This run uses the ASAP7 PDK with modified .lib files. The gates' delay, capacitance and power values were changed, so the results differ from those of the original ASAP7. The other PDK files (.lef, .gds, wire RC) are unchanged.

### src/rtl/ras_resolver_if.sv
// Handshake bundle between IF-side RAS, EX jump resolution and the
// RAS prediction checker.
interface ras_resolver_if;
  logic        pred_valid;
  logic [31:0] pred_pc;
  logic [31:0] pred_target;
  logic        res_valid;
  logic [31:0] res_pc;
  logic [31:0] res_target;
  logic        ext_flush;
  logic        redirect_valid;
  logic [31:0] redirect_pc;
  logic        ras_clear;
  logic        recovering;
  logic [5:0]  q_count;
  logic [31:0] hit_cnt;
  logic [31:0] miss_cnt;
  logic [31:0] drop_cnt;

  modport master (
    output pred_valid, pred_pc, pred_target,
    output res_valid, res_pc, res_target,
    output ext_flush,
    input  redirect_valid, redirect_pc, ras_clear,
    input  recovering, q_count,
    input  hit_cnt, miss_cnt, drop_cnt
  );

  modport slave (
    input  pred_valid, pred_pc, pred_target,
    input  res_valid, res_pc, res_target,
    input  ext_flush,
    output redirect_valid, redirect_pc, ras_clear,
    output recovering, q_count,
    output hit_cnt, miss_cnt, drop_cnt
  );
endinterface

### src/rtl/ras_resolver.sv
// EX-stage checker for RAS predictions: in-order queue of predicted
// returns, compare on resolve, redirect + RAS clear on a wrong target.
module ras_resolver #(
  parameter int DEPTH       = 8,
  parameter int RECOVER_CYC = 2
) (
  input logic          CLK,
  input logic          RESET,
  ras_resolver_if.slave bus
);

  localparam int AW = $clog2(DEPTH);
  localparam int RW = (RECOVER_CYC < 2) ? 1 : $clog2(RECOVER_CYC);
  localparam logic [5:0] FULL = 6'(DEPTH);

  typedef enum logic {
    IDLE,
    RECOVER
  } state_t;

  typedef struct packed {
    logic [31:0] pc;
    logic [31:0] tgt;
  } ent_t;

  state_t        state;
  ent_t          mem [DEPTH];
  logic [AW-1:0] head;
  logic [AW-1:0] tail;
  logic [5:0]    cnt;
  logic [RW-1:0] rec_cnt;

  logic        redir_q;
  logic [31:0] redir_pc_q;
  logic        clear_q;
  logic        recov_q;
  logic [31:0] hit_q;
  logic [31:0] miss_q;
  logic [31:0] drop_q;

  ent_t head_ent;
  logic empty;
  logic full;
  logic match;
  logic hit;
  logic miss;
  logic push;
  logic drop;

  function automatic logic [31:0] sat_inc(
    input logic [31:0] v
  );
    return (&v) ? v : v + 32'd1;
  endfunction

  always_comb begin
    head_ent = mem[head];
    empty    = (cnt == 6'd0);
    full     = (cnt == FULL);
    match    = bus.res_valid && !empty &&
               (head_ent.pc == bus.res_pc);
    hit      = match &&
               (head_ent.tgt == bus.res_target);
    miss     = match && !hit;
    // a pop frees the slot the same cycle, so a full queue still accepts
    push     = bus.pred_valid && (state == IDLE) &&
               (!full || hit) && !miss;
    drop     = bus.pred_valid && !push;
  end

  always_ff @(posedge CLK) begin
    if (RESET && push && !bus.ext_flush) begin
      mem[tail] <= '{pc: bus.pred_pc, tgt: bus.pred_target};
    end
  end

  always_ff @(posedge CLK) begin
    if (!RESET) begin
      state      <= IDLE;
      head       <= '0;
      tail       <= '0;
      cnt        <= '0;
      rec_cnt    <= '0;
      redir_q    <= 1'b0;
      redir_pc_q <= '0;
      clear_q    <= 1'b0;
      recov_q    <= 1'b0;
      hit_q      <= '0;
      miss_q     <= '0;
      drop_q     <= '0;
    end else begin
      redir_q <= 1'b0;
      clear_q <= 1'b0;
      if (bus.ext_flush) begin
        state   <= IDLE;
        recov_q <= 1'b0;
        rec_cnt <= '0;
        head    <= '0;
        tail    <= '0;
        cnt     <= '0;
      end else if (miss) begin
        redir_q    <= 1'b1;
        clear_q    <= 1'b1;
        redir_pc_q <= bus.res_target;
        state      <= RECOVER;
        recov_q    <= 1'b1;
        rec_cnt    <= RW'(RECOVER_CYC - 1);
        head       <= '0;
        tail       <= '0;
        cnt        <= '0;
        miss_q     <= sat_inc(miss_q);
        if (drop) begin
          drop_q <= sat_inc(drop_q);
        end
      end else begin
        if (push) begin
          tail <= tail + AW'(1);
        end
        if (hit) begin
          head  <= head + AW'(1);
          hit_q <= sat_inc(hit_q);
        end
        if (drop) begin
          drop_q <= sat_inc(drop_q);
        end
        unique case (1'b1)
          (push && !hit): cnt <= cnt + 6'd1;
          (hit && !push): cnt <= cnt - 6'd1;
          default:        cnt <= cnt;
        endcase
        if (state == RECOVER) begin
          if (rec_cnt == '0) begin
            state   <= IDLE;
            recov_q <= 1'b0;
          end else begin
            rec_cnt <= rec_cnt - RW'(1);
          end
        end
      end
    end
  end

  assign bus.redirect_valid = redir_q;
  assign bus.redirect_pc    = redir_pc_q;
  assign bus.ras_clear      = clear_q;
  assign bus.recovering     = recov_q;
  assign bus.q_count        = cnt;
  assign bus.hit_cnt        = hit_q;
  assign bus.miss_cnt       = miss_q;
  assign bus.drop_cnt       = drop_q;

endmodule

### src/flat_wrapper.sv
// flat-port wrapper written by rule: the top's interface ports become plain ports
module ras_resolver_flat 
#(
  parameter int DEPTH       = 8,
  parameter int RECOVER_CYC = 2
)
  (CLK, RESET, bus_pred_valid, bus_pred_pc, bus_pred_target, bus_res_valid, bus_res_pc, bus_res_target, bus_ext_flush, bus_redirect_valid, bus_redirect_pc, bus_ras_clear, bus_recovering, bus_q_count, bus_hit_cnt, bus_miss_cnt, bus_drop_cnt);
  ras_resolver_if bus_i ();
  input logic CLK;
  input logic RESET;
  input wire logic [$bits(bus_i.pred_valid)-1:0] bus_pred_valid;
  input wire logic [$bits(bus_i.pred_pc)-1:0] bus_pred_pc;
  input wire logic [$bits(bus_i.pred_target)-1:0] bus_pred_target;
  input wire logic [$bits(bus_i.res_valid)-1:0] bus_res_valid;
  input wire logic [$bits(bus_i.res_pc)-1:0] bus_res_pc;
  input wire logic [$bits(bus_i.res_target)-1:0] bus_res_target;
  input wire logic [$bits(bus_i.ext_flush)-1:0] bus_ext_flush;
  output wire logic [$bits(bus_i.redirect_valid)-1:0] bus_redirect_valid;
  output wire logic [$bits(bus_i.redirect_pc)-1:0] bus_redirect_pc;
  output wire logic [$bits(bus_i.ras_clear)-1:0] bus_ras_clear;
  output wire logic [$bits(bus_i.recovering)-1:0] bus_recovering;
  output wire logic [$bits(bus_i.q_count)-1:0] bus_q_count;
  output wire logic [$bits(bus_i.hit_cnt)-1:0] bus_hit_cnt;
  output wire logic [$bits(bus_i.miss_cnt)-1:0] bus_miss_cnt;
  output wire logic [$bits(bus_i.drop_cnt)-1:0] bus_drop_cnt;
  assign bus_i.pred_valid = bus_pred_valid;
  assign bus_i.pred_pc = bus_pred_pc;
  assign bus_i.pred_target = bus_pred_target;
  assign bus_i.res_valid = bus_res_valid;
  assign bus_i.res_pc = bus_res_pc;
  assign bus_i.res_target = bus_res_target;
  assign bus_i.ext_flush = bus_ext_flush;
  assign bus_redirect_valid = bus_i.redirect_valid;
  assign bus_redirect_pc = bus_i.redirect_pc;
  assign bus_ras_clear = bus_i.ras_clear;
  assign bus_recovering = bus_i.recovering;
  assign bus_q_count = bus_i.q_count;
  assign bus_hit_cnt = bus_i.hit_cnt;
  assign bus_miss_cnt = bus_i.miss_cnt;
  assign bus_drop_cnt = bus_i.drop_cnt;
  ras_resolver #(.DEPTH(DEPTH), .RECOVER_CYC(RECOVER_CYC)) u_core (.CLK(CLK), .RESET(RESET), .bus(bus_i));
endmodule
### config.mk
export PLATFORM = asap7
export DESIGN_NAME = ras_resolver_flat
export DESIGN_NICKNAME = d
export VERILOG_FILES = /design/src/rtl/ras_resolver_if.sv /design/src/rtl/ras_resolver.sv /design/src/flat_wrapper.sv
export SDC_FILE = /design/constraint.sdc
export NUM_CORES = 1
export LEC_CHECK = 0
export ABC_AREA = 1
export ABC_CLOCK_PERIOD_IN_PS = 270
export BC_NLDM_LIB_FILES = /design/modified/asap7sc7p5t_AO_RVT_FF_nldm_211120.lib /design/modified/asap7sc7p5t_INVBUF_RVT_FF_nldm_220122.lib /design/modified/asap7sc7p5t_OA_RVT_FF_nldm_211120.lib /design/modified/asap7sc7p5t_SIMPLE_RVT_FF_nldm_211120.lib /design/modified/asap7sc7p5t_SEQ_RVT_FF_nldm_220123.lib
export BUFFER_PORTS_ARGS = -buffer_cell BUFx2_ASAP7_75t_R
export CAP_MARGIN = 25
export CORE_MARGIN = 1
export CORE_UTILIZATION = 49
export CORNER = BC
export DETAILED_ROUTE_END_ITERATION = 16
export MAX_ROUTING_LAYER = M5
export PLACE_DENSITY = 0.68
export SYNTH_ARGS = -nofsm -noshare
export SYNTH_HDL_FRONTEND = slang
export SYNTH_SLANG_ARGS = --single-unit
### constraint.sdc
# times in ps, capacitances in fF
create_clock -name CLK -period 270 [get_ports CLK]
set_clock_uncertainty 10 [all_clocks]
set_input_delay 13.5 -clock CLK [delete_from_list [all_inputs] [get_ports CLK]]
set_output_delay 13.5 -clock CLK [all_outputs]
set_load 2 [all_outputs]
### asap7_excerpts/config.mk
# Some lines of asap7/config.mk
# A value set with ?= is a default, which the design's own settings replace.
export DONT_USE_CELLS          = *x1p*_ASAP7* *xp*_ASAP7*
export DONT_USE_CELLS          += SDF* ICG*
export IO_PLACER_H             ?= M4
export IO_PLACER_V             ?= M5
export PLACE_DENSITY ?= 0.60
export MIN_ROUTING_LAYER       ?= M2
export MIN_CLK_ROUTING_LAYER   ?= M4
export MAX_ROUTING_LAYER       ?= M7
### asap7_excerpts/tech.lef
# Some lines of asap7/lef/asap7_tech_1x_201209.lef
LAYER M2
  TYPE ROUTING ;
  DIRECTION HORIZONTAL ;
  WIDTH 0.018 ;
  PITCH 0.045 0.036 ;
END M2
LAYER M3
  TYPE ROUTING ;
  DIRECTION VERTICAL ;
  PITCH 0.036 ;
  WIDTH 0.018 ;
END M3
LAYER M4
  TYPE ROUTING ;
  DIRECTION HORIZONTAL ;
  PITCH 0.048 ;
  WIDTH 0.024 ;
END M4
LAYER M5
  TYPE ROUTING ;
  DIRECTION VERTICAL ;
  PITCH 0.048 ;
  WIDTH 0.024 ;
END M5
LAYER M6
  TYPE ROUTING ;
  DIRECTION HORIZONTAL ;
  PITCH 0.064 ;
  WIDTH 0.032 ;
END M6
LAYER M7
  TYPE ROUTING ;
  DIRECTION VERTICAL ;
  PITCH 0.064 ;
  WIDTH 0.032 ;
  TYPE ROUTING ;
  DIRECTION VERTICAL ;
END M7
# Some lines of asap7/lef/asap7sc7p5t_28_R_1x_220121a.lef
SITE asap7sc7p5t
  CLASS CORE ;
  SIZE 0.054 BY 0.270 ;
END asap7sc7p5t
### asap7_excerpts/setRC.tcl
# Some lines of asap7/setRC.tcl
# Resistance in kohm and capacitance in fF, per um of wire. Final timing uses extracted values instead.
set_layer_rc -layer M2 -resistance 4.62311E-02 -capacitance 1.84542E-01
set_layer_rc -layer M3 -resistance 3.63251E-02 -capacitance 1.53955E-01
set_layer_rc -layer M4 -resistance 2.03083E-02 -capacitance 1.89434E-01
set_layer_rc -layer M5 -resistance 1.93005E-02 -capacitance 1.71593E-01
set_layer_rc -layer M6 -resistance 1.18619E-02 -capacitance 1.76146E-01
set_layer_rc -layer M7 -resistance 1.25311E-02 -capacitance 1.47030E-01
set_wire_rc -signal -resistance 3.23151E-02 -capacitance 1.73323E-01
set_wire_rc -clock -resistance 5.13971E-02 -capacitance 1.44549E-01
### asap7_excerpts/modified/cells.lib
/* Modified .lib (not the original ASAP7 values) */
/* An excerpt, not the whole library; the values are the modified ones that the flow read. It holds,
   for a selection of cell families, the type with the most total area after synthesis (run 1). Some
   cells of the worst setup path after layout (run 1) are included. Delay tables are given for some
   arcs of that path, cut to the rows and columns near its slews and loads. Further tables are
   examples, with their first few index points only. Units and nominal conditions, the same in each
   file, are given once. Other cells, attributes and tables are omitted. */
/* /design/modified/asap7sc7p5t_AO_RVT_FF_nldm_211120.lib (modified) */
library (asap7sc7p5t_AO_RVT_FF_nldm_211120) {
  delay_model : table_lookup;
  capacitive_load_unit (1,ff);
  leakage_power_unit : "1pW";
  time_unit : "1ps";
  voltage_unit : "1V";
  input_threshold_pct_fall : 50;
  input_threshold_pct_rise : 50;
  nom_voltage : 0.77;
  output_threshold_pct_fall : 50;
  output_threshold_pct_rise : 50;
  slew_lower_threshold_pct_fall : 10;
  slew_lower_threshold_pct_rise : 10;
  slew_upper_threshold_pct_fall : 90;
  slew_upper_threshold_pct_rise : 90;
  lu_table_template (delay_template_7x7_x1) {
    variable_1 : input_net_transition;
    variable_2 : total_output_net_capacitance;
  }
  cell (AO21x1_ASAP7_75t_R) {
    area : 0.08748;
    leakage_power () {
      value : 115.641;
    }
    pin (Y) {
      direction : output;
      function : "(A1 * A2) + (B)";
      max_capacitance : 46.08;
      timing () {
        related_pin : "A1";
        timing_sense : positive_unate;
        timing_type : combinational;
        cell_rise (delay_template_7x7_x1) {
          index_1 ("5, 10, 20");
          index_2 ("0.72, 1.44, 2.88");
          values ( \
            "7.87552, 9.32838, 11.9307", \
            "8.43629, 9.89152, 12.4904", \
            "9.36474, 10.8466, 13.4731" \
          );
        }
      }
    }
    pin (A1) {
      direction : input;
      capacitance : 0.471206;
    }
    pin (A2) {
      direction : input;
      capacitance : 0.481971;
    }
    pin (B) {
      direction : input;
      capacitance : 0.482192;
    }
  }
}
/* /design/modified/asap7sc7p5t_INVBUF_RVT_FF_nldm_220122.lib (modified) */
library (asap7sc7p5t_INVBUF_RVT_FF_nldm_211120) {
  lu_table_template (delay_template_7x7_x1) {
    variable_1 : input_net_transition;
    variable_2 : total_output_net_capacitance;
  }
  cell (BUFx12f_ASAP7_75t_R) {
    area : 0.26244;
    pin (Y) {
      direction : output;
      function : "A";
      max_capacitance : 368.64;
      timing () {
        related_pin : "A";
        timing_sense : positive_unate;
        timing_type : combinational;
        cell_fall (delay_template_7x7_x1) {
          index_1 ("5, 10");
          index_2 ("5.76, 11.52, 23.04, 46.08");
          values ( \
            "7.9638, 9.09929, 10.9938, 14.3831", \
            "9.00562, 10.1419, 12.0508, 15.4179" \
          );
        }
      }
    }
    pin (A) {
      direction : input;
      capacitance : 1.82122;
    }
  }
  cell (BUFx3_ASAP7_75t_R) {
    area : 0.08748;
    leakage_power () {
      value : 155.253;
    }
    pin (Y) {
      direction : output;
      function : "A";
      max_capacitance : 92.16;
    }
    pin (A) {
      direction : input;
      capacitance : 0.485459;
    }
  }
  cell (INVx1_ASAP7_75t_R) {
    area : 0.04374;
    leakage_power () {
      value : 49.2505;
    }
    pin (Y) {
      direction : output;
      function : "!A";
      max_capacitance : 46.08;
    }
    pin (A) {
      direction : input;
      capacitance : 0.587996;
    }
  }
  cell (INVx2_ASAP7_75t_R) {
    area : 0.05832;
    pin (Y) {
      direction : output;
      function : "!A";
      max_capacitance : 92.16;
      timing () {
        related_pin : "A";
        timing_sense : negative_unate;
        timing_type : combinational;
        cell_rise (delay_template_7x7_x1) {
          index_1 ("5, 10, 20");
          index_2 ("1.44, 2.88");
          values ( \
            "2.83687, 3.96437", \
            "3.64092, 4.94698", \
            "4.79019, 6.53248" \
          );
        }
      }
    }
    pin (A) {
      direction : input;
      capacitance : 1.13559;
    }
  }
}
/* /design/modified/asap7sc7p5t_OA_RVT_FF_nldm_211120.lib (modified) */
library (asap7sc7p5t_OA_RVT_FF_nldm_211120) {
  lu_table_template (delay_template_7x7_x1) {
    variable_1 : input_net_transition;
    variable_2 : total_output_net_capacitance;
  }
  power_lut_template (power_template_7x7_x1) {
    variable_1 : input_transition_time;
    variable_2 : total_output_net_capacitance;
  }
  cell (OA21x2_ASAP7_75t_R) {
    area : 0.10206;
    pin (Y) {
      direction : output;
      function : "(A1 * B) + (A2 * B)";
      max_capacitance : 92.16;
      timing () {
        related_pin : "A2";
        timing_sense : positive_unate;
        timing_type : combinational;
        cell_rise (delay_template_7x7_x1) {
          index_1 ("40, 80");
          index_2 ("1.44, 2.88, 5.76");
          values ( \
            "12.2158, 13.593, 15.9443", \
            "14.8341, 16.2341, 18.5924" \
          );
        }
      }
    }
    pin (A1) {
      direction : input;
      capacitance : 0.401932;
    }
    pin (A2) {
      direction : input;
      capacitance : 0.421519;
    }
    pin (B) {
      direction : input;
      capacitance : 0.413609;
    }
  }
  cell (OAI21x1_ASAP7_75t_R) {
    area : 0.11664;
    leakage_power () {
      value : 126.373;
    }
    pin (Y) {
      direction : output;
      function : "(!A1 * !A2) + (!B)";
      max_capacitance : 46.08;
      internal_power () {
        related_pin : "B";
        when : "(!A1 * A2)";
        rise_power (power_template_7x7_x1) {
          index_1 ("5, 10");
          index_2 ("0.72, 1.44, 2.88");
          values ( \
            "0.425914, 0.43415, 0.445604", \
            "0.416048, 0.421017, 0.431518" \
          );
        }
      }
    }
    pin (A1) {
      direction : input;
      capacitance : 0.805486;
    }
    pin (A2) {
      direction : input;
      capacitance : 0.701298;
    }
    pin (B) {
      direction : input;
      capacitance : 0.896278;
    }
  }
}
/* /design/modified/asap7sc7p5t_SIMPLE_RVT_FF_nldm_211120.lib (modified) */
library (asap7sc7p5t_SIMPLE_RVT_FF_nldm_250407) {
  lu_table_template (delay_template_7x7) {
    variable_1 : input_net_transition;
    variable_2 : total_output_net_capacitance;
  }
  power_lut_template (power_template_7x7) {
    variable_1 : input_transition_time;
    variable_2 : total_output_net_capacitance;
  }
  cell (AND2x2_ASAP7_75t_R) {
    area : 0.08748;
    cell_leakage_power : 92.3034;
    leakage_power () {
      value : 92.3034;
    }
    pin (Y) {
      direction : output;
      function : "(A * B)";
      max_capacitance : 92.16;
    }
    pin (A) {
      direction : input;
      capacitance : 0.548561;
    }
    pin (B) {
      direction : input;
      capacitance : 0.559701;
    }
  }
  cell (AND2x4_ASAP7_75t_R) {
    area : 0.1458;
    pin (Y) {
      direction : output;
      function : "(A * B)";
      max_capacitance : 184.32;
      timing () {
        related_pin : "A";
        timing_sense : positive_unate;
        timing_type : combinational;
        cell_fall (delay_template_7x7) {
          index_1 ("20, 40, 80");
          index_2 ("2.88, 5.76");
          values ( \
            "10.6005, 11.8269", \
            "13.4118, 14.6944", \
            "17.4079, 18.7877" \
          );
        }
      }
    }
    pin (A) {
      direction : input;
      capacitance : 1.09444;
    }
    pin (B) {
      direction : input;
      capacitance : 1.05468;
    }
  }
  cell (NAND2x1_ASAP7_75t_R) {
    area : 0.08748;
    cell_leakage_power : 71.5623;
    leakage_power () {
      value : 71.5623;
    }
    pin (Y) {
      direction : output;
      function : "(!A) + (!B)";
      max_capacitance : 46.08;
    }
    pin (A) {
      direction : input;
      capacitance : 0.981872;
    }
    pin (B) {
      direction : input;
      capacitance : 0.9833;
    }
  }
  cell (NAND3x1_ASAP7_75t_R) {
    area : 0.16038;
    pin (Y) {
      direction : output;
      function : "(!A) + (!B) + (!C)";
      max_capacitance : 46.08;
      timing () {
        related_pin : "A";
        timing_sense : negative_unate;
        timing_type : combinational;
        cell_fall (delay_template_7x7) {
          index_1 ("10, 20, 40");
          index_2 ("0.72, 1.44, 2.88");
          values ( \
            "3.64051, 4.62629, 6.26634", \
            "4.36409, 5.64491, 7.72794", \
            "5.14297, 6.83883, 9.59263" \
          );
        }
      }
    }
    pin (A) {
      direction : input;
      capacitance : 1.29282;
    }
    pin (B) {
      direction : input;
      capacitance : 1.25758;
    }
    pin (C) {
      direction : input;
      capacitance : 1.2134;
    }
  }
  cell (NOR2x1_ASAP7_75t_R) {
    area : 0.08748;
    cell_leakage_power : 38.0745;
    leakage_power () {
      value : 38.0745;
    }
    pin (Y) {
      direction : output;
      function : "(!A * !B)";
      max_capacitance : 46.08;
      internal_power () {
        related_pin : "B";
        rise_power (power_template_7x7) {
          index_1 ("5, 10, 20");
          index_2 ("0.72, 1.44, 2.88");
          values ( \
            "0.308872, 0.31601, 0.321751", \
            "0.300936, 0.306855, 0.314656", \
            "0.299533, 0.302537, 0.307512" \
          );
        }
      }
    }
    pin (A) {
      direction : input;
      capacitance : 0.795291;
    }
    pin (B) {
      direction : input;
      capacitance : 0.806059;
    }
  }
  cell (NOR2x2_ASAP7_75t_R) {
    area : 0.1458;
    pin (Y) {
      direction : output;
      function : "(!A * !B)";
      max_capacitance : 92.16;
      timing () {
        related_pin : "B";
        timing_sense : negative_unate;
        timing_type : combinational;
        cell_fall (delay_template_7x7) {
          index_1 ("5, 10, 20, 40");
          index_2 ("1.44, 2.88, 5.76, 11.52");
          values ( \
            "3.22747, 4.23941, 6.15593, 9.88801", \
            "3.96388, 5.0527, 6.99149, 10.7498", \
            "4.91424, 6.35415, 8.66074, 12.4734", \
            "6.1858, 8.05756, 11.0731, 15.798" \
          );
        }
      }
    }
    pin (A) {
      direction : input;
      capacitance : 1.53907;
    }
    pin (B) {
      direction : input;
      capacitance : 1.6254;
    }
  }
  cell (OR4x1_ASAP7_75t_R) {
    area : 0.10206;
    cell_leakage_power : 105.167;
    leakage_power () {
      value : 105.167;
    }
    pin (Y) {
      direction : output;
      function : "(A) + (B) + (C) + (D)";
      max_capacitance : 46.08;
      timing () {
        related_pin : "A";
        timing_sense : positive_unate;
        timing_type : combinational;
        cell_rise (delay_template_7x7) {
          index_1 ("5, 10");
          index_2 ("0.72, 1.44, 2.88");
          values ( \
            "9.26357, 11.1763, 14.7633", \
            "10.5872, 12.5022, 16.0997" \
          );
        }
      }
    }
    pin (A) {
      direction : input;
      capacitance : 0.56496;
    }
    pin (B) {
      direction : input;
      capacitance : 0.527735;
    }
    pin (C) {
      direction : input;
      capacitance : 0.526607;
    }
    pin (D) {
      direction : input;
      capacitance : 0.542181;
    }
  }
  cell (XOR2x2_ASAP7_75t_R) {
    area : 0.16038;
    cell_leakage_power : 192.418;
    leakage_power () {
      value : 192.418;
    }
    pin (Y) {
      direction : output;
      function : "(A * !B) + (!A * B)";
      max_capacitance : 92.16;
      timing () {
        related_pin : "A";
        timing_sense : non_unate;
        timing_type : combinational;
        cell_rise (delay_template_7x7) {
          index_1 ("5, 10, 20");
          index_2 ("1.44, 2.88");
          values ( \
            "19.7156, 21.9221", \
            "20.9679, 23.178", \
            "23.1459, 25.3578" \
          );
        }
      }
    }
    pin (A) {
      direction : input;
      capacitance : 0.796661;
    }
    pin (B) {
      direction : input;
      capacitance : 0.865392;
    }
  }
}
/* /design/modified/asap7sc7p5t_SEQ_RVT_FF_nldm_220123.lib (modified) */
library (asap7sc7p5t_SEQ_RVT_FF_nldm_220123) {
  lu_table_template (delay_template_7x7) {
    variable_1 : input_net_transition;
    variable_2 : total_output_net_capacitance;
  }
  power_lut_template (passive_power_template_7x1) {
    variable_1 : input_transition_time;
  }
  cell (DFFHQNx1_ASAP7_75t_R) {
    area : 0.2916;
    leakage_power () {
      value : 250.159;
    }
    pin (QN) {
      direction : output;
      function : "IQN";
      max_capacitance : 46.08;
    }
    pin (CLK) {
      direction : input;
      capacitance : 0.365407;
      internal_power () {
        when : "(!D * !QN)";
        fall_power (passive_power_template_7x1) {
          index_1 ("5, 10");
          values ( \
            "0.569352, 0.564756" \
          );
        }
      }
    }
    pin (D) {
      direction : input;
      capacitance : 0.434945;
    }
    ff (IQN,IQNN) {
      clocked_on : "CLK";
      next_state : "!D";
    }
  }
  cell (DFFHQNx3_ASAP7_75t_R) {
    area : 0.32076;
    pin (QN) {
      direction : output;
      function : "IQN";
      max_capacitance : 92.16;
      timing () {
        related_pin : "CLK";
        timing_sense : non_unate;
        timing_type : rising_edge;
        cell_fall (delay_template_7x7) {
          index_1 ("5, 10");
          index_2 ("1.44, 2.88");
          values ( \
            "32.1507, 34.4324", \
            "33.2387, 35.5191" \
          );
        }
      }
    }
    pin (CLK) {
      direction : input;
      capacitance : 0.365522;
    }
    pin (D) {
      direction : input;
      capacitance : 0.435149;
    }
    ff (IQN,IQNN) {
      clocked_on : "CLK";
      next_state : "!D";
    }
  }
}
# results with the modified .lib
== The excerpt's cells in the synthesized netlist (run 1) ==
Instances and area
  DFFHQNx1: number 659, total area 192.164 sq um
  NOR2x1: number 1288, total area 112.674 sq um
  OAI21x1: number 595, total area 69.401 sq um
  AO21x1: number 411, total area 35.954 sq um
  INVx1: number 661, total area 28.912 sq um
  OA21x2: number 237, total area 24.188 sq um
  NAND2x1: number 251, total area 21.957 sq um
  BUFx3: number 162, total area 14.172 sq um
  AND2x2: number 133, total area 11.635 sq um
  XOR2x2: number 52, total area 8.340 sq um
  BUFx12f: number 25, total area 6.561 sq um
  NAND3x1: number 30, total area 4.811 sq um
  NOR2x2: number 7, total area 1.021 sq um
  OR4x1: number 5, total area 0.510 sq um
  INVx2: number 4, total area 0.233 sq um
  types not in the excerpt (23): number 585, total area 59.574 sq um
  all cells: number 5105, total area 592.108 sq um

== Cell delays on the worst setup path of the routed design (run 1) ==
Extracted parasitics: loads include the wires, and delays are computed at the effective capacitance, not at the whole load.
Start of the path
  path type: reg2reg
  clock arrival at the launching flip-flop: 43.9 ps
Arc by arc
  DFFHQNx3: arc CLK->QN, transitions rise->fall, input wire delay 0.0 ps, input slew 6.8 ps, fanout 2, load 1.77 fF, cell delay 33.1 ps
  BUFx4f: arc A->Y, transitions fall->fall, input wire delay 0.0 ps, input slew 13.3 ps, fanout 4, load 4.98 fF, cell delay 10.7 ps
  BUFx12f: arc A->Y, transitions fall->fall, input wire delay 0.5 ps, input slew 7.1 ps, fanout 5, load 8.43 fF, cell delay 8.0 ps
  BUFx12f: arc A->Y, transitions fall->fall, input wire delay 2.2 ps, input slew 9.1 ps, fanout 36, load 37.49 fF, cell delay 8.9 ps
  AND2x4: arc A->Y, transitions fall->fall, input wire delay 24.7 ps, input slew 78.3 ps, fanout 1, load 0.95 fF, cell delay 16.3 ps
  NOR2x1: arc A->Y, transitions fall->rise, input wire delay 0.1 ps, input slew 4.0 ps, fanout 1, load 1.54 fF, cell delay 4.7 ps
  OAI22x1: arc B1->Y, transitions rise->fall, input wire delay 0.3 ps, input slew 7.2 ps, fanout 4, load 5.07 fF, cell delay 8.1 ps
  NAND2x1: arc A->Y, transitions fall->rise, input wire delay 1.8 ps, input slew 16.9 ps, fanout 2, load 2.48 fF, cell delay 9.1 ps
  NAND3x1: arc A->Y, transitions rise->fall, input wire delay 0.4 ps, input slew 12.1 ps, fanout 1, load 0.78 fF, cell delay 3.9 ps
  BUFx2: arc A->Y, transitions fall->fall, input wire delay 0.1 ps, input slew 5.4 ps, fanout 1, load 1.66 fF, cell delay 8.9 ps
  NOR2x2: arc A->Y, transitions fall->rise, input wire delay 0.2 ps, input slew 5.1 ps, fanout 2, load 5.93 fF, cell delay 6.3 ps
  NAND3x2: arc C->Y, transitions rise->fall, input wire delay 1.5 ps, input slew 13.0 ps, fanout 3, load 2.78 fF, cell delay 5.3 ps
  OAI21x1: arc A2->Y, transitions fall->rise, input wire delay 0.3 ps, input slew 8.1 ps, fanout 2, load 1.61 fF, cell delay 5.6 ps
  BUFx2: arc A->Y, transitions rise->rise, input wire delay 0.1 ps, input slew 9.0 ps, fanout 1, load 0.65 fF, cell delay 8.3 ps
  INVx1: arc A->Y, transitions rise->fall, input wire delay 0.0 ps, input slew 3.4 ps, fanout 1, load 2.06 fF, cell delay 4.2 ps
  NAND2x2: arc B->Y, transitions fall->rise, input wire delay 0.1 ps, input slew 6.9 ps, fanout 4, load 4.47 fF, cell delay 6.0 ps
  NOR2x2: arc B->Y, transitions rise->fall, input wire delay 0.8 ps, input slew 10.9 ps, fanout 4, load 3.49 fF, cell delay 5.5 ps
  INVx2: arc A->Y, transitions fall->rise, input wire delay 0.2 ps, input slew 10.3 ps, fanout 2, load 2.80 fF, cell delay 4.8 ps
  NOR2x2: arc B->Y, transitions rise->fall, input wire delay 0.3 ps, input slew 6.5 ps, fanout 5, load 6.21 fF, cell delay 6.4 ps
  NAND2x2: arc A->Y, transitions fall->rise, input wire delay 0.5 ps, input slew 11.5 ps, fanout 7, load 9.16 fF, cell delay 10.9 ps
  BUFx6f: arc A->Y, transitions rise->rise, input wire delay 0.6 ps, input slew 19.4 ps, fanout 24, load 22.36 fF, cell delay 10.9 ps
  OA21x2: arc A2->Y, transitions rise->rise, input wire delay 17.0 ps, input slew 55.4 ps, fanout 1, load 0.51 fF, cell delay 12.3 ps
  BUFx2: arc A->Y, transitions rise->rise, input wire delay 0.0 ps, input slew 3.8 ps, fanout 1, load 0.52 fF, cell delay 7.1 ps
At the end point
  arrival: 301.3 ps
  required time: 297.5 ps
  path slack: -3.8 ps

# results with the modified .lib
==> impl_results.md, run 1 <==
- Critical-path cell list: BUFx4f, BUFx12f, BUFx12f, AND2x4, NOR2x1, OAI22x1, NAND2x1, NAND3x1, BUFx2, NOR2x2, NAND3x2, OAI21x1, BUFx2, INVx1, NAND2x2, NOR2x2, INVx2, NOR2x2, NAND2x2, BUFx6f, OA21x2, BUFx2
- First-pass GRT wire length: 20,660 um
- Largest cells by area after synthesis: DFFHQNx1 (32%), NOR2x1 (19%), OAI21x1 (12%), AO21x1 (6.1%), INVx1 (4.9%)
- Critical-path top delay cell: DFFHQNx3
- Vias/cell: 6.979
- Worst-skew pair later-pin latency: 47 ps
- Sw Ratio: 30.71%
- Most frequent cells in the layout: NOR2x1 (1,282), BUFx2 (906), INVx1 (659)
- Synthesized area: 592.1 um2
- GRT overflow: 0
- Routed Antenna Nets: 0
- Power Total: 6809 uW
- Final HPWL DP: 9382 um
- DRC violation total after the first TritonRoute iteration: 662
- Setup crit end kind: register
- #FFs+latches synth: 659
- Highest metal used: M5
- Yosys top cell area share: 32.45%
- DIE HEIGHT: 36.76 um
- IO Port Bufs: 269
- DRC viols: 0
- Status: complete, but fails checks
- Failing checks: setup timing
- Site Rows: 128
- Maxcap violations: 0
- Part of the power in registers: 49.8%
- CTS tree: done
- Final setup violation count: 21
- Largest driver fanout on the critical path: 36
- Worst rel slew slack: 60.51%
- Fmax: 3652 MHz
- # diodes: 0
- Pint: 4717 uW
- Buffers and inverters on the worst path: 9
- NetSw: 2091 uW
- Fin worst setup slack: -3.805 ps
- Data required, critical path: 298 ps
- Vias in the first global route: 38.76k
- Simple-Gate Fraction of Synth Area: 28.59%
- Final cycle utilization of the critical path: 101.4%
- Leak pwr: 0.5641 uW
- Combinational Power Share: 21.8%
- Critical path endpoint: u_core.mem[1][37]
- Routed wire length: 13,550 um
- CTS buffer count: 44
- Largest net degree at the start of global routing: 118
- Share of layout cells above drive strength 1: 29.13%
- RR Endpoint: u_core.mem[1][37]
- Final #Nets: 5,955
- Peak supply drop: 0.004657 V
- Die area: 1351 um2
- Setup CP Type: reg2reg
- Compound-Gate Fraction of Synth Area: 25.30%
- Clock tree sinks: 659
- Worst Max-Slew Pin Slew: 126.4 ps
- DR vias: 43.06k
- Cells after synthesis: 5,105
- Sequential area share after synthesis: 32.45%
- Core area: 1200 um2
- Critical Path Source Type: register
- Mean Syn Cell Area: 0.1160 um2
- WL M4: 1296 um
- Placer Congestion: 0.6298
- # IOs: 270
- CTS max path bufs: 3
- Adder-cell share of the synthesized area: 0%
- Critical Path Stages: 22
- Final hold slack: 4.507 ps
- Hold Path Class: in2reg
- Xor/xnor share of the synthesized area: 1.436%
- Hold Fails Final Rpt: 0
- R2R cell count: 22
- Final Max Tran Viols: 0
- Largest family of logic cells by synthesized area: simple AND/OR/NAND/NOR gates
- Htree depth: 2
- Worst path max stage delay: 33 ps
- Fillers: 6,407
- Wl on M2: 5575 um
- CTS root buf: BUFx8
- Top cell type by total area after synthesis: DFFHQNx1
- GRT Util Overall: 15.31%
- M3 WL post-DR: 6430 um
- WP data arrival: 301 ps
- Clk pwr share: 28.4%
- Yosys Warn Count: 1
- R2R Setup Slk: -4 ps
- Drt first pass iters: 4
- Die width: 36.76 um
- Final min period: 273.8 ps
- DR WL/cell: 2.196 um
- Commonest non-fill, non-tap cell in the layout: NOR2x1
- Initial core utilization: 49.34%
- Area grow syn2layout: 12.52%
- Netlist cell types: 38
- Syn_nets: 5,238
- Clock transition at path regs: 8 ps
- Critical path's top delay family: simple AND/OR/NAND/NOR gates
- PD cells: 10,220 nW/um2
worst min-delay path by stage:
stage | startpoint | to | slack [ps] | depth (start not counted)
5_1_grt | bus_pred_pc[21] | u_core.mem[7][53] | 0.2 | 7
4_1_cts | bus_pred_pc[22] | u_core.mem[0][54] | 0.01 | 7
2_1_floorplan | bus_pred_target[10] | u_core.mem[0][10] | 5 | 1
6_report | bus_pred_pc[21] | u_core.mem[4][53] | 5 | 7
3_5_place_dp | u_core.bus.drop_cnt[19] | u_core.bus.drop_cnt[19] | 13 | 1
3_3_place_gp | u_core.bus.drop_cnt[19] | u_core.bus.drop_cnt[19] | 13 | 1
area by class of cell:
cell class	count	area (um2)	area share, %
Clock inverter	14	1.531	0.2298
Inverter	668	29.47	4.423
Sequential cell	659	192.2	28.85
Multi-Input combinational cell	3345	328.8	49.36
Clock buffer	59	15.40	2.311
Tap cell	321	9.360	1.405
Timing Repair Buffer	1103	89.35	13.41
Timing Repair inverter	1	0.08748	0.01313
cell usage after synthesis, drive strengths merged:
library cell,count
AND2,133
AND3,99
AND4,20
AND5,4
AO21,465
AOI21,96
AOI211,2
AOI22,1
BUF,435
DFFHQN,659
INV,668
NAND2,257
NAND3,31
NOR2,1295
NOR3,26
OA21,237
OA211,8
OA22,1
OA31,1
OAI21,595
OAI22,12
OR2,1
OR3,1
OR4,5
XNOR2,1
XOR2,52
registers in the layout, indices dropped and copies added, names as in the netlist, 3 cells and up, named ones only:
signal and cells:
u_core.tail 3, u_core.bus.drop_cnt 32, u_core.bus.hit_cnt 32, u_core.bus.miss_cnt 32, u_core.head 3, u_core.mem 512
u_core.bus.q_count 6, u_core.bus.redirect_pc 32
repair_timing:
item                                   CTS  global route
setup buffers                            0            57
resized for setup                        0            47
hold buffers                           631             0
endpoints found under the hold margin  656             0
setup endpoints to repair                0           224
worst reg2reg max path: stages, from the launching register on:
cell	delay [ps]
DFFHQNx3	33
BUFx4f	11
BUFx12f	8
BUFx12f	11
AND2x4	41
NOR2x1	5
OAI22x1	8
NAND2x1	11
NAND3x1	4
BUFx2	9
NOR2x2	7
NAND3x2	7
OAI21x1	6
BUFx2	8
INVx1	4
NAND2x2	6
NOR2x2	6
INVx2	5
NOR2x2	7
NAND2x2	11
BUFx6f	12
OA21x2	29
BUFx2	7
power by group through the flow:
stage                     sequential (uW)  clock (uW)  combinational, uW
final                                3390        1930               1480
after global routing                 3400        2060               1570
after CTS                            3400        1950               1460
after detailed placement             3450           0               1340
after global placement               3450           0               1330
after floorplan                      3420           0               1150
metal layers:
metal / track usage [%] / vias up
M1: - / 17330
M2: 29.77 / 23350
M3: 23.60 / 2147
M4: 1.985 / 231
M5: 1.756 / 0
M6: - / 0
M7: - / -
cell families after synthesis:
group                     Yosys count
xor gates and xnor gates           53
AOI/OAI and AO/OA                1418
DFF                               659
buffers and inverters            1103
and+or+nand+nor                  1872
metrics by stage:
step / std cells / setup TNS [ps] / area [um2] / utilization, % / setup WS [ps]
after floorplan: 5105 / 0 / 592.1 / - / 71.64
after global placement: 5404 / 0 / 595.0 / 49.58 / 18.16
after CTS: 6108 / 0 / 657.9 / 54.82 / 3.822
final: 6170 / -28.63 / 666.3 / 55.52 / -3.805
after global routing: 6170 / -11.98 / 666.3 / 55.52 / -2.581
after detailed placement: 5404 / 0 / 595.0 / 49.58 / 15.47
No activity file was read; power rests on OpenSTA's default activity.
==> inputs of run 2 (changes only) <==
- BUFFER_PORTS_ARGS: -buffer_cell BUFx2_ASAP7_75t_R -> not set
- DONT_BUFFER_PORTS: not set -> 1
- PLACE_DENSITY: 0.68 -> 0.66
# results with the modified .lib
==> impl_results.md, run 2 (synthesis results as in run 1) <==
- Final min period: 277.1 ps (was 273.8 ps)
- GRT Util Overall: 15.29% (was 15.31%)
- Most frequent cells in the layout: NOR2x1 (1,285), BUFx2 (770), INVx1 (659) (was NOR2x1 (1,282), BUFx2 (906), INVx1 (659))
- Clock tree sinks: 659 (unchanged)
- Area grow syn2layout: 10.92% (was 12.52%)
- DRC viols: 0 (unchanged)
- Critical-path cell list: BUFx12f, BUFx12f, AND2x4, NOR2x1, OAI21x1, NAND2x1, NOR2x1, NOR2x1, NOR2x1, NAND2x1, NOR2x1, NAND2x1, NOR2x2, NOR3x1, BUFx4f, INVx2, NOR2x1, BUFx6f, OA21x2, OA21x2, BUFx2, BUFx2, BUFx2 (was BUFx4f, BUFx12f, BUFx12f, AND2x4, NOR2x1, OAI22x1, NAND2x1, NAND3x1, BUFx2, NOR2x2, NAND3x2, OAI21x1, BUFx2, INVx1, NAND2x2, NOR2x2, INVx2, NOR2x2, NAND2x2, BUFx6f, OA21x2, BUFx2)
- Setup crit end kind: register (unchanged)
- Routed wire length: 13,610 um (was 13,550 um)
- Final cycle utilization of the critical path: 102.6% (was 101.4%)
- Placed Area: 576.0 um2 (was 595.0 um2)
- Data required, critical path: 296 ps (was 298 ps)
- DIE HEIGHT: 36.76 um (unchanged)
- Most used cell, CP: NOR2x1
- GR Util M3: 23.53% (was 23.60%)
- WP data arrival: 303 ps (was 301 ps)
- Setup CP Type: reg2reg (unchanged)
- Htree depth: 2 (unchanged)
- Design Area, Final: 656.7 um2 (was 666.3 um2)
- Worst path max stage delay: 41 ps (was 33 ps)
- CTS max path bufs: 3 (unchanged)
- Commonest non-fill, non-tap cell in the layout: NOR2x1 (unchanged)
- Fin worst setup slack: -7.123 ps (was -3.805 ps)
- Failing checks: setup timing (unchanged)
- Setup_tns: -73.76 ps (was -28.63 ps)
- Final HPWL DP: 9501 um (was 9382 um)
- Peak supply drop: 0.005137 V (was 0.004657 V)
- CTS root buf: BUFx8 (unchanged)
- # diodes: 0 (unchanged)
- Layout Utilization: 54.73% (was 55.52%)
- Largest Register: u_core.mem (unchanged)
- Worst rel slew slack: 36.84% (was 60.51%)
- Critical path's top delay family: simple AND/OR/NAND/NOR gates (unchanged)
- Worst-skew pair later-pin latency: 46 ps (was 47 ps)
- GR Util M2: 28.86% (was 29.77%)
- Buffers and inverters on the worst path: 8 (was 9)
- # IOs: 270 (unchanged)
- Die area: 1351 um2 (unchanged)
- Maxcap violations: 0 (unchanged)
- Critical Path Source Type: register (unchanged)
- Drt first pass iters: 4 (unchanged)
- PD cells: 10,400 nW/um2 (was 10,220 nW/um2)
- IO Port Bufs: 0 (was 269)
- DRC violation total after the first TritonRoute iteration: 616 (was 662)
- Most used routing layer: M2 (unchanged)
- Final setup violation count: 33 (was 21)
- Hold Fails Final Rpt: 0 (unchanged)
- Share of layout cells above drive strength 1: 27.45% (was 29.13%)
- Routed Antenna Nets: 0 (unchanged)
- Largest register FFs: 512 (unchanged)
- DR WL/cell: 2.253 um (was 2.196 um)
- Die width: 36.76 um (unchanged)
- Vias in the first global route: 37.83k (was 38.76k)
- CTS buffer count: 43 (was 44)
- Clock transition at path regs: 7 ps (was 8 ps)
- Core area: 1200 um2 (unchanged)
- Largest net degree at the start of global routing: 92 (was 118)
- Placer Congestion: 0.6630 (was 0.6298)
- CTS tree: done (unchanged)
- Critical-path top delay cell: DFFHQNx3 (unchanged)
- Final #Nets: 5,823 (was 5,955)
- Vias/cell: 7.029 (was 6.979)
- GRT overflow: 0 (unchanged)
- Global-route track usage on M4: 2.923% (was 1.985%)
- Finished Layout Cells: 6,041 (was 6,170)
- Hold Path Class: in2reg (unchanged)
- Leak pwr: 0.5572 uW (was 0.5641 uW)
- Fmax: 3609 MHz (was 3652 MHz)
- Site Rows: 128 (unchanged)
- First-pass GRT wire length: 20,540 um (was 20,660 um)
- Final Max Tran Viols: 0 (unchanged)
- Initial core utilization: 49.34% (unchanged)
- Status: complete, but fails checks (unchanged)
- DR vias: 42.47k (was 43.06k)
- Largest driver fanout on the critical path: 36 (unchanged)
- Placed insts: 5,147 (was 5,404)
- Worst Max-Slew Pin Slew: 202.1 ps (was 126.4 ps)
- RSZ-0062 raised after global routing: true
- DP Worst Slack: 17.26 ps (was 15.47 ps)
[run 2: cell count changes in the layout (fill, tap and decap cells not counted), sizes merged]
cell and delta:
BUF -130, INV +3, NAND2 -1, CKINVDC -2, NOR2 +1
[run 2: what timing repair did]
action	4_1_cts	5_1_grt
hold buffers	768	0
hold endpoints to repair	659	0
setup endpoints to repair	0	225
setup buffers	0	47
[run 2: per-stage QoR]
stage / power [uW] / hold slack, ps
after floorplan: 4574 / 4.783
after global placement: 4686 / 4.847
after detailed placement: 4694 / 4.879
after CTS: 6840 / 0.05233
after global routing: 7049 / 1.021
final: 6829 / 4.998
[run 2: final cells by class]
type	instances	area [um2]
fillers	6360	543.3
multi-input cells	3345	328.5
flip-flops and latches	659	192.2
repair buffers	973	80.12
inverters	668	29.48
clock buffers	59	15.99
well taps	321	9.360
clock inverters	16	1.094
[run 2: worst reg2reg max path, stage delays in order (launching register included)]
cell	delay, ps
DFFHQNx3	41
BUFx12f	12
BUFx12f	16
AND2x4	29
NOR2x1	4
OAI21x1	5
NAND2x1	6
NOR2x1	4
NOR2x1	6
NOR2x1	7
NAND2x1	5
NOR2x1	5
NAND2x1	5
NOR2x2	6
NOR3x1	10
BUFx4f	10
INVx2	6
NOR2x1	5
BUFx6f	9
OA21x2	40
OA21x2	8
BUFx2	7
BUFx2	7
BUFx2	7
[run 2: final timing paths]
kind	start	end	slack, ps	cells after the start
setup / recovery	register	u_core.bus.redirect_pc[16]	-7	23
hold / removal	bus_res_pc[23]	u_core.bus.recovering	5	11
setup reg to reg	register	u_core.bus.redirect_pc[16]	-7	23
hold reg to reg	u_core.bus.drop_cnt[19]	u_core.bus.drop_cnt[19]	13	1
[run 2: power breakdown]
group	switching (uW)	leakage (uW)	internal, uW	total (uW)
logic	817	0.377	659	1480
clock network	1090	0.0199	868	1960
registers	167	0.160	3220	3390
[run 2: routing by layer]
metal / share of wire, % / up-vias / routed length, um
M1: - / 17070 / -
M2: 41 / 23060 / 5515
M3: 47 / 2086 / 6422
M4: 9.9 / 249 / 1353
M5: 2.3 / 0 / 319
M6: 0 / 0 / 0
M7: 0 / - / 0
==> inputs of run 3 (changes only) <==
- CORE_ASPECT_RATIO: not set -> 0.7
# results with the modified .lib
==> impl_results.md, run 3 (synthesis results as in run 1) <==
- RR Endpoint: u_core.mem[7][62] (was u_core.bus.redirect_pc[16])
- RSZ-0062 raised after global routing: true (unchanged)
- First-pass GRT wire length: 21,130 um (was 20,540 um)
- Placed insts: 5,104 (was 5,147)
- CTS root buf: BUFx8 (unchanged)
- IO Port Bufs: 0 (unchanged)
- Final cycle utilization of the critical path: 99.24% (was 102.6%)
- Final Max Tran Viols: 0 (unchanged)
- Final HPWL DP: 9814 um (was 9501 um)
- Largest register FFs: 512 (unchanged)
- Initial core utilization: 49.42% (was 49.34%)
- WP data arrival: 296 ps (was 303 ps)
- DRC violation total after the first TritonRoute iteration: 763 (was 616)
- GRT overflow: 0 (unchanged)
- Finished Layout Cells: 6,001 (was 6,041)
- DRC viols: 0 (unchanged)
- Placer Congestion: 0.6553 (was 0.6630)
- Worst-skew pair later-pin latency: 47 ps (was 46 ps)
- CTS buffer count: 42 (was 43)
- # IOs: 270 (unchanged)
- Htree depth: 2 (unchanged)
- Clock transition at path regs: 8 ps (was 7 ps)
- Worst path max stage delay: 34 ps (was 41 ps)
- Design Area, Final: 657.7 um2 (was 656.7 um2)
- Die area: 1354 um2 (was 1351 um2)
- Final #Nets: 5,833 (was 5,823)
- Status: finished, final reports clean (was complete, but fails checks)
- Fmax: 3732 MHz (was 3609 MHz)
- Area grow syn2layout: 11.09% (was 10.92%)
- Hold Fails Final Rpt: 0 (unchanged)
- Worst rel slew slack: 54.47% (was 36.84%)
- Hold Path Class: in2reg (unchanged)
- R2R cell count: 27 (was 23)
- Final setup violation count: 0 (was 33)
- DR vias: 43.22k (was 42.47k)
- Site Rows: 107 (was 128)
- Critical Path Stages: 27 (was 23)
- DR WL/cell: 2.356 um (was 2.253 um)
- Critical-path top delay cell: DFFHQNx3 (unchanged)
- CTS tree: done (unchanged)
- Worst Max-Slew Pin Slew: 145.7 ps (was 202.1 ps)
- Clock tree sinks: 659 (unchanged)
- Leak pwr: 0.5611 uW (was 0.5572 uW)
- R2R Setup Slk: 2 ps (was -7 ps)
- Maxcap violations: 0 (unchanged)
- Commonest non-fill, non-tap cell in the layout: NOR2x1 (unchanged)
- Core area: 1198 um2 (was 1200 um2)
- Peak supply drop: 0.005281 V (was 0.005137 V)
- Setup CP Type: reg2reg (unchanged)
- Largest driver fanout on the critical path: 20 (was 36)
- Setup crit end kind: register (unchanged)
- Hold Path Stages: 8 (was 11)
- Critical path's top delay family: buffers and inverters (was simple AND/OR/NAND/NOR gates)
- Critical Path Source Type: register (unchanged)
- Largest net degree at the start of global routing: 103 (was 92)
- Drt first pass iters: 4 (unchanged)
- Final hold slack: 5.233 ps (was 4.998 ps)
- Share of layout cells above drive strength 1: 27.66% (was 27.45%)
- Most frequent cells in the layout: NOR2x1 (1,286), BUFx2 (762), INVx1 (658) (was NOR2x1 (1,285), BUFx2 (770), INVx1 (659))
- Largest Register: u_core.mem (unchanged)
- # diodes: 0 (unchanged)
- GRT Util Overall: 15.81% (was 15.29%)
- Most used cell, CP: OAI21x1 (was NOR2x1)
- Routed Antenna Nets: 0 (unchanged)
- DIE HEIGHT: 31.08 um (was 36.76 um)
- Final min period: 267.9 ps (was 277.1 ps)
- Data required, critical path: 298 ps (was 296 ps)
- Routed wire length: 14,140 um (was 13,610 um)
- Buffers and inverters on the worst path: 10 (was 8)
- Worst hold start: bus_res_pc[29] (was bus_res_pc[23])
- Placed Area: 575.8 um2 (was 576.0 um2)
- Die width: 43.55 um (was 36.76 um)
- PD cells: 10,390 nW/um2 (was 10,400 nW/um2)
- CTS max path bufs: 3 (unchanged)
- Vias in the first global route: 37.84k (was 37.83k)
- Vias/cell: 7.201 (was 7.029)
## run 3: changes by cell type in the layout (fill, tap and decap cells not counted), sizes merged
cell and delta:
NOR2 +1, BUF +6, INV +6, CKINVDC +1, NAND2 -1
## run 3: worst max path at each step
stage / from / endpoint / slack [ps]
6_report: register / u_core.mem[7][62] / 2
5_1_grt: register / u_core.mem[5][60] / -5
4_1_cts: register / u_core.mem[0][8] / 0.3
3_5_place_dp: register / u_core.mem[4][60] / 16
3_3_place_gp: register / u_core.mem[4][60] / 20
2_1_floorplan: register / u_core.mem[1][24] / 72
## run 3: what timing repair did
item / CTS / global route
hold buffers: 760 / 0
setup endpoints to repair: 0 / 390
setup buffers: 0 / 54
hold endpoints to repair: 659 / 0
## run 3: metrics by stage
| stage | util (%) | setup WS, ps | power [uW] | setup TNS [ps] |
|---|---|---|---|---|
| 6_report | 54.90 | 2.056 | 6833 | 0 |
| 5_1_grt | 54.90 | -4.750 | 7053 | -183.2 |
| 4_1_cts | 54.11 | 0.2500 | 6835 | 0 |
| 3_5_place_dp | 48.06 | 16.46 | 4705 | 0 |
| 3_3_place_gp | 48.06 | 19.53 | 4696 | 0 |
| 2_1_floorplan | - | 71.64 | 4574 | 0 |
## run 3: per-layer routing
layer / vias up / wire length [um] / GRT usage (%)
M7: - / 0 / -
M6: 0 / 0 / -
M5: 0 / 508 / 2.619
M4: 364 / 1364 / 2.453
M3: 2363 / 6174 / 22.37
M2: 23390 / 6089 / 32.09
M1: 17100 / - / -
## run 3: layout make-up
class / count / area (um2)
sequential: 659 / 192.2
tap: 268 / 7.815
clock inverter: 23 / 2.100
inverter: 668 / 29.47
clock buffer: 54 / 14.77
multi-input combinational: 3345 / 328.5
fill: 6444 / 540.4
timing repair buffer: 984 / 82.86
## run 3: power by group
part	switching (uW)	internal [uW]	total, uW
clock network	1140	817	1960
registers	166	3220	3390
logic	831	660	1490
total	2140	4700	6830
## run 3: worst reg2reg max path, stage delays in order, from the launching register on
cell	delay, ps
DFFHQNx3	34
BUFx6f	12
BUFx10	13
BUFx12f	23
OAI21x1	9
OAI21x1	6
NOR2x1	4
OAI21x1	10
OAI21x1	8
INVx1	4
NAND2x1	3
NOR2x1	4
NAND2x1	4
NOR2x1	7
NAND3x2	5
OAI21x1	5
BUFx2	9
INVx1	3
BUFx2	9
NAND2x2	7
NOR2x2	5
INVx2	4
NOR2x2	6
NAND2x2	12
BUFx6f	15
BUFx12f	14
NOR2x1	6
AO21x1	9
